--- config.mk ---
export PLATFORM = ihp-sg13g2
export DESIGN_NAME = seg_scan_sched_flat
export DESIGN_NICKNAME = d
export VERILOG_FILES = /design/src/rtl/seg_pkg.sv /design/src/rtl/seg_scan_sched_if.sv /design/src/rtl/seg_scan_sched_hex2seg.sv /design/src/rtl/seg_scan_sched.sv /design/src/flat_wrapper.sv
export SDC_FILE = /design/constraint.sdc
export NUM_CORES = 1
export LEC_CHECK = 0
export BUFFER_PORTS_ARGS = -buffer_cell sg13g2_buf_4
export CAP_MARGIN = 5
export CORE_MARGIN = 17
export CORE_UTILIZATION = 45
export DETAILED_ROUTE_END_ITERATION = 8
export PLACE_DENSITY = 0.68
export SLEW_MARGIN = 40
export SYNTH_ARGS = -nofsm -noshare
export SYNTH_HDL_FRONTEND = slang
export SYNTH_SLANG_ARGS = --single-unit
--- constraint.sdc ---
create_clock -name CLK -period 2.4 [get_ports CLK]
set_clock_uncertainty 0.2 [all_clocks]
set_input_delay 0.48 -clock CLK [delete_from_list [all_inputs] [get_ports CLK]]
set_output_delay 0.48 -clock CLK [all_outputs]
set_load 0.05 [all_outputs]
--- src/rtl/seg_pkg.sv ---
// Shared types and constants for the 4-digit 7-segment scan scheduler:
// FSM state type, hex segment table, idle-level and leading-zero helpers.
package seg_pkg;

  typedef enum logic {
    BLANK = 1'b0,
    SHOW  = 1'b1
  } state_t;

  // Active-high {g,f,e,d,c,b,a} codes for hex digits 0..F
  localparam logic [6:0] HEX_CODE [16] = '{
    7'h3F, 7'h06, 7'h5B, 7'h4F, 7'h66, 7'h6D, 7'h7D, 7'h07,
    7'h7F, 7'h6F, 7'h77, 7'h7C, 7'h39, 7'h5E, 7'h79, 7'h71
  };

  function automatic logic [6:0] seg_off(input bit act_low);
    return act_low ? 7'h7F : 7'h00;
  endfunction

  function automatic logic [3:0] dig_off(input bit act_low);
    return act_low ? 4'hF : 4'h0;
  endfunction

  // Idle levels for the board's default active-low wiring
  localparam logic [6:0] SEG_OFF = seg_off(1'b1);
  localparam logic [3:0] DIG_OFF = dig_off(1'b1);

  // Digits to suppress as leading zeros; digit 0 is never suppressed
  function automatic logic [3:0] lead_zero_mask(input logic [15:0] v);
    logic [3:0] sup;
    sup[3] = (v[15:12] == 4'h0);
    sup[2] = sup[3] && (v[11:8] == 4'h0);
    sup[1] = sup[2] && (v[7:4] == 4'h0);
    sup[0] = 1'b0;
    return sup;
  endfunction

endpackage

--- src/rtl/seg_scan_sched_if.sv ---
// Display-value update handshake between the datapath (master) and the
// scan scheduler (slave).
interface seg_scan_sched_if;
  logic        upd_valid;
  logic [15:0] upd_data;
  logic [3:0]  upd_mask;
  logic        upd_ready;

  modport master (output upd_valid, upd_data, upd_mask, input upd_ready);
  modport slave  (input upd_valid, upd_data, upd_mask, output upd_ready);
endinterface

--- src/rtl/seg_scan_sched_hex2seg.sv ---
// Combinational hex nibble to 7-segment {g,f,e,d,c,b,a} decoder with
// selectable output polarity.
module hex2seg
  import seg_pkg::*;
#(
  parameter bit ACT_LOW = 1'b1
) (
  input  logic [3:0] nib,
  output logic [6:0] seg
);

  always_comb seg = ACT_LOW ? ~HEX_CODE[nib] : HEX_CODE[nib];

endmodule

--- src/rtl/seg_scan_sched.sv ---
// Time-multiplexed 4-digit 7-segment scan scheduler with blanking guard and
// frame-aligned value commit. Optional build macro SEG_LEAD_ZERO_BLANK_EN
// suppresses leading zero digits.
module seg_scan_sched
  import seg_pkg::*;
#(
  parameter int unsigned ON_TICKS    = 4,
  parameter int unsigned BLANK_TICKS = 1,
  parameter bit          SEG_ACT_LOW = 1'b1,
  parameter bit          DIG_ACT_LOW = 1'b1
) (
  input  logic                   CLK,
  input  logic                   RST,
  input  logic                   tick,
  seg_scan_sched_if.slave        upd,
  output logic [6:0]             ss,
  output logic [3:0]             dig,
  output logic                   frame_done
);

  localparam int unsigned CNT_MAX  = (ON_TICKS > BLANK_TICKS) ?
                                     ((ON_TICKS > 2) ? ON_TICKS : 2) :
                                     ((BLANK_TICKS > 2) ? BLANK_TICKS : 2);
  localparam int unsigned CW       = $clog2(CNT_MAX);
  localparam logic [CW-1:0] ON_LAST    = CW'(ON_TICKS - 1);
  localparam logic [CW-1:0] BLANK_LAST = CW'((BLANK_TICKS == 0) ? 0 : BLANK_TICKS - 1);
  localparam logic [6:0] SEG_IDLE = seg_off(SEG_ACT_LOW);
  localparam logic [3:0] DIG_IDLE = dig_off(DIG_ACT_LOW);

  state_t          state, state_nxt;
  logic [1:0]      idx, idx_nxt;
  logic [CW-1:0]   cnt, cnt_nxt;
  logic            frame_end;

  logic [15:0]     shadow, pend_data;
  logic [3:0]      shadow_mask, pend_mask, show_mask;
  logic            pend_full, accept;

  logic [3:0]      nib;
  logic [6:0]      seg_code, ss_nxt;
  logic [3:0]      dig_nxt;

  // State register; ss/dig are registered copies of the output decode
  always_ff @(posedge CLK or posedge RST) begin
    if (RST) begin
      state <= BLANK;
      idx   <= 2'd0;
      cnt   <= '0;
      ss    <= SEG_IDLE;
      dig   <= DIG_IDLE;
    end else begin
      // NOTE: sequential state uses non-blocking assignments so every register samples pre-edge values.
      state <= state_nxt;
      idx   <= idx_nxt;
      cnt   <= cnt_nxt;
      ss    <= ss_nxt;
      dig   <= dig_nxt;
    end
  end

  always_comb begin
    // NOTE: defaults first so no path through this block leaves a value unassigned (no latches).
    state_nxt = state;
    idx_nxt   = idx;
    cnt_nxt   = cnt;
    frame_end = 1'b0;
    unique case (state)
      BLANK: begin
        if (BLANK_TICKS == 0) begin
          // Zero-length guard: a tick seen now already counts toward SHOW
          state_nxt = SHOW;
          cnt_nxt   = (tick && ON_TICKS > 1) ? CW'(1) : '0;
        end else if (tick) begin
          if (cnt == BLANK_LAST) begin
            state_nxt = SHOW;
            cnt_nxt   = '0;
          end else begin
            cnt_nxt = cnt + CW'(1);
          end
        end
      end
      SHOW: begin
        if (tick) begin
          if (cnt == ON_LAST) begin
            state_nxt = BLANK;
            idx_nxt   = idx + 2'd1;
            cnt_nxt   = '0;
            frame_end = (idx == 2'd3);
          end else begin
            cnt_nxt = cnt + CW'(1);
          end
        end
      end
    endcase
  end

  assign frame_done    = frame_end;
  assign upd.upd_ready = ~pend_full;
  assign accept        = upd.upd_valid && ~pend_full;

  // Capture needs an empty slot and commit needs a full one, so they never coincide
  always_ff @(posedge CLK or posedge RST) begin
    if (RST) begin
      pend_full   <= 1'b0;
      pend_data   <= 16'h0000;
      pend_mask   <= 4'h0;
      shadow      <= 16'h0000;
      shadow_mask <= 4'hF;
    end else if (accept) begin
      pend_full <= 1'b1;
      pend_data <= upd.upd_data;
      pend_mask <= upd.upd_mask;
    end else if (frame_end && pend_full) begin
      pend_full   <= 1'b0;
      shadow      <= pend_data;
      shadow_mask <= pend_mask;
    end
  end

`ifdef SEG_LEAD_ZERO_BLANK_EN
  logic [3:0] lz_sup;

  // Suppression is latched with the committed value so it holds for the whole frame
  always_ff @(posedge CLK or posedge RST) begin
    if (RST) begin
      lz_sup <= 4'h0;
    end else if (!accept && frame_end && pend_full) begin
      lz_sup <= lead_zero_mask(pend_data);
    end
  end

  assign show_mask = shadow_mask & ~lz_sup;
`else
  assign show_mask = shadow_mask;
`endif

  assign nib = shadow[{idx, 2'b00} +: 4];

  hex2seg #(.ACT_LOW(SEG_ACT_LOW)) u_hex2seg (
    .nib (nib),
    .seg (seg_code)
  );

  always_comb begin
    ss_nxt  = SEG_IDLE;
    dig_nxt = DIG_IDLE;
    if (state == SHOW && show_mask[idx]) begin
      ss_nxt  = seg_code;
      dig_nxt = DIG_ACT_LOW ? ~(4'b0001 << idx) : (4'b0001 << idx);
    end
  end

endmodule

--- src/flat_wrapper.sv ---
// flat-port wrapper written by rule: the top's interface ports become plain ports
module seg_scan_sched_flat import seg_pkg::*;
#(
  parameter int unsigned ON_TICKS    = 4,
  parameter int unsigned BLANK_TICKS = 1,
  parameter bit          SEG_ACT_LOW = 1'b1,
  parameter bit          DIG_ACT_LOW = 1'b1
)
  (CLK, RST, tick, ss, dig, frame_done, upd_upd_valid, upd_upd_data, upd_upd_mask, upd_upd_ready);
  seg_scan_sched_if upd_i ();
  input  logic CLK;
  input  logic RST;
  input  logic tick;
  output logic [6:0] ss;
  output logic [3:0] dig;
  output logic frame_done;
  input wire logic [$bits(upd_i.upd_valid)-1:0] upd_upd_valid;
  input wire logic [$bits(upd_i.upd_data)-1:0] upd_upd_data;
  input wire logic [$bits(upd_i.upd_mask)-1:0] upd_upd_mask;
  output wire logic [$bits(upd_i.upd_ready)-1:0] upd_upd_ready;
  assign upd_i.upd_valid = upd_upd_valid;
  assign upd_i.upd_data = upd_upd_data;
  assign upd_i.upd_mask = upd_upd_mask;
  assign upd_upd_ready = upd_i.upd_ready;
  seg_scan_sched #(.ON_TICKS(ON_TICKS), .BLANK_TICKS(BLANK_TICKS), .SEG_ACT_LOW(SEG_ACT_LOW), .DIG_ACT_LOW(DIG_ACT_LOW)) u_core (.CLK(CLK), .RST(RST), .tick(tick), .upd(upd_i), .ss(ss), .dig(dig), .frame_done(frame_done));
endmodule
==> summary.txt <==
Setup path
  – Crit start category: flip-flop
  – Max Fanout on Critical Path: 7
  – R2R setup slack: 0.74 ns
  – WP data arrival: 1.13 ns
  – Launching point of the worst reg2reg path: u_core.idx[0]$_DFFE_PP0P_
  – CP required: 1.72 ns
  – CP endpoint kind: primary output
  – WS Path Type: reg2out
  – R2R depth: 6
  – Reg2Reg Capture Point: u_core.ss[3]$_DFF_PP1_

Clocking
  – CTS tree: done
  – CTS clk-pin slew, worst paths: 0.03 ns
  – Root buf cell: buf_4
  – Deepest clock path buffer count: 2
  – H-tree depth: 4
  – Postcts setup bufs: 0
  – TritonCTS buffer count: 17
  – Clock Latency Late Sink: 0.33 ns
  – CTS sink cnt: 57
  – # hold bufs at CTS: 0
  – CTS resizes: 0

Routing
  – Antenna Nets Post-Route: 0
  – Post-Route WL: 6180 µm
  – Vias post-DR: 1466
  – Via/cell ratio: 5.62
  – Drt pass-1 iters: 4
  – Iter 0 DRT Violations: 74
  – Number of remaining DRC errors: 0
  – DR WL/cell: 23.7 µm

Logic synthesis
  – Sequential share of the synthesized area: 61.4%
  – Number of synthesized register bits: 57
  – Synth area leaders: dfrbpq_1 (61%), mux2_1 (15%), mux4_1 (4.2%)
  – Synth Net Count: 216
  – Largest area contributor in the netlist: dfrbpq_1
  – Distinct cell type count after synthesis: 25
  – Top-area cell type share of the netlist area: 61.4%
  – Cell Area, Synth: 4550 µm²
  – Ys Warns: 1
  – Post-Synthesis Cells: 192
  – Mean post-synth cell area: 23.7 µm²

Global routing
  – First-pass GRT wire length: 9940 µm
  – Number of global-route vias before repair: 1620
  – Largest net degree at the start of global routing: 17
  – Antenna violations before repair: 0
  – Congestion Overflow GR: 0
  – GRT Resource Usage Total: 5.29%

STA
  – RSZ-0062 raised after global routing: no
  – Total Neg Setup Slack: 0 ns
  – Period minus WS final: 1.81 ns
  – FMAX: 553 MHz
  – Slew headroom: 86.2%
  – PnR worst setup slack: 0.591 ns
  – WHS: 0.0747 ns
  – Final period utilization: 75.4%
  – Slew @ Worst Pin: 0.347 ns
  – # setup viols final: 0
  – Final Max Slew Viols: 0
  – Hold Fails Final Rpt: 0
  – Max-fanout violation count: 1

Placed design
  – DP Wirelength: 4640 µm
  – GPL Wtd Cong: 0.484
  – Port-buffer cells: 36
  – DP Worst Slack: 0.714 ns
  – Placed insts: 237

Die
  – Chip Height: 135 µm
  – Die span in x: 135 µm
  – Row count: 26
  – Initial Util: 46.4%
  – Die area: 18100 µm²
  – Floorplan core area: 9810 µm²
  – IO Pins: 37
  – Tapcells: 0

Final layout
  – Layout area overhead: 19.8%
  – N_diodes: 0
  – Final nets: 280
  – Final std cells w/o fill: 261
  – Layout cell share with drive strength beyond 1: 20.7%

Hold path
  – Min-Delay Startpoint: u_core.idx[1]$_DFFE_PP0P_
  – Endpoint, Worst Hold: u_core.dig[0]$_DFF_PP1_
  – Min-delay worst type: reg2reg
  – Worst hold stages: 1

Status
  – Violated checks: max-fanout violations
  – Status: finished with violations

Power and ir drop
  – Tot Pwr: 3.99 mW
  – Cell Pwr Density: 732 nW/µm²
  – Leakage: 316 nW
  – Max VDD drop: 5.84 mV

Job
  – Max-cap violations: 0
-- per-stage QoR --
stage	util, %	area, µm²
floorplan	-	4550
global placement	51.1	5020
detailed placement	51.1	5020
CTS	55.5	5450
global route	55.5	5450
finish	55.5	5450
-- sequential cells by signal, indices dropped and copies added (netlist names) --
name	count
u_core.cnt	2
u_core.state	1
u_core.pend_full	1
u_core.pend_mask	4
u_core.ss	7
u_core.shadow_mask	4
u_core.idx	2
u_core.shadow	16
u_core.dig	4
u_core.pend_data	16
-- cells by family after synthesis --
logic type | share of synthesized area (%)
buf+inv | 6.98
mux | 18.9
flops | 61.4
simple gates | 6.18
xor+xnor | 1.60
compound gates | 4.91
-- layer usage --
layer	share of wire [%]	wire length, µm	vias to the layer above	GRT usage (%)
Metal5	0	0	-	0
Metal2	54	3310	622	12.6
Metal1	-	-	838	-
Metal4	0.62	38	0	0
Metal3	46	2820	6	8.96
-- where the power goes --
group	internal [mW]	switching [mW]	total, mW
Combinational	0.561	0.542	1.10
Sequential	1.93	0.166	2.10
Clock	0.509	0.273	0.782
-- final cells by class --
cell class | instances | area [µm²]
Multi-Input combinational cell | 102 | 1440
Fill cell | 496 | 4360
Timing Repair Buffer | 56 | 668
Sequential cell | 57 | 2790
Inverter | 22 | 120
Clock buffer | 17 | 392
Clock inverter | 7 | 38.1
-- Yosys cell counts --
| cell type | count |
|---|---|
| nor4_1 | 1 |
| buf_4 | 4 |
| mux2_1 | 37 |
| or3_1 | 1 |
| mux4_1 | 5 |
| and2_2 | 1 |
| xnor2_1 | 4 |
| inv_1 | 22 |
| nand2_1 | 9 |
| buf_8 | 3 |
| buf_16 | 1 |
| a21o_1 | 1 |
| buf_2 | 1 |
| a21oi_1 | 2 |
| nand2b_1 | 3 |
| o21ai_1 | 12 |
| nand3_1 | 2 |
| dfrbpq_1 | 57 |
| a22oi_1 | 1 |
| a221oi_1 | 5 |
| xor2_1 | 1 |
| nor3_1 | 4 |
| nor2b_1 | 3 |
| nor2_1 | 10 |
| buf_1 | 2 |
-- worst max-delay path: stages (launching register included) --
cell,delay [ns]
dfrbpq_1,0.19
buf_1,0.19
nand3_1,0.17
nor2_1,0.10
buf_4,0.15
-- how the worst max path moves through the flow --
stage / from / endpoint / slack, ns / depth (start not counted)
3_3_place_gp: tick / u_core.shadow[11]$_DFFE_PP0P_ / 0.73 / 5
4_1_cts: u_core.idx[1]$_DFFE_PP0P_ / frame_done / 0.55 / 4
6_report: u_core.idx[1]$_DFFE_PP0P_ / frame_done / 0.59 / 4
5_1_grt: u_core.idx[1]$_DFFE_PP0P_ / frame_done / 0.48 / 4
3_5_place_dp: tick / u_core.shadow[15]$_DFFE_PP0P_ / 0.71 / 5
2_1_floorplan: RST / u_core.cnt[0]$_DFFE_PP0P_ / 0.51 / 1
-- layout by cell type (no fill, tap or decap), types with 4 or more instances in the layout --
cell type,synthesis,routed
xnor2_1,4,4
buf_8,3,16
buf_1,2,20
dfrbpq_1,57,57
buf_4,4,37
nor2_1,10,10
nor3_1,4,4
mux4_1,5,5
mux2_1,37,37
o21ai_1,12,12
inv_1,22,29
nand2_1,9,9
a221oi_1,5,5
Note: power is estimated with default switching activity, not from simulation.
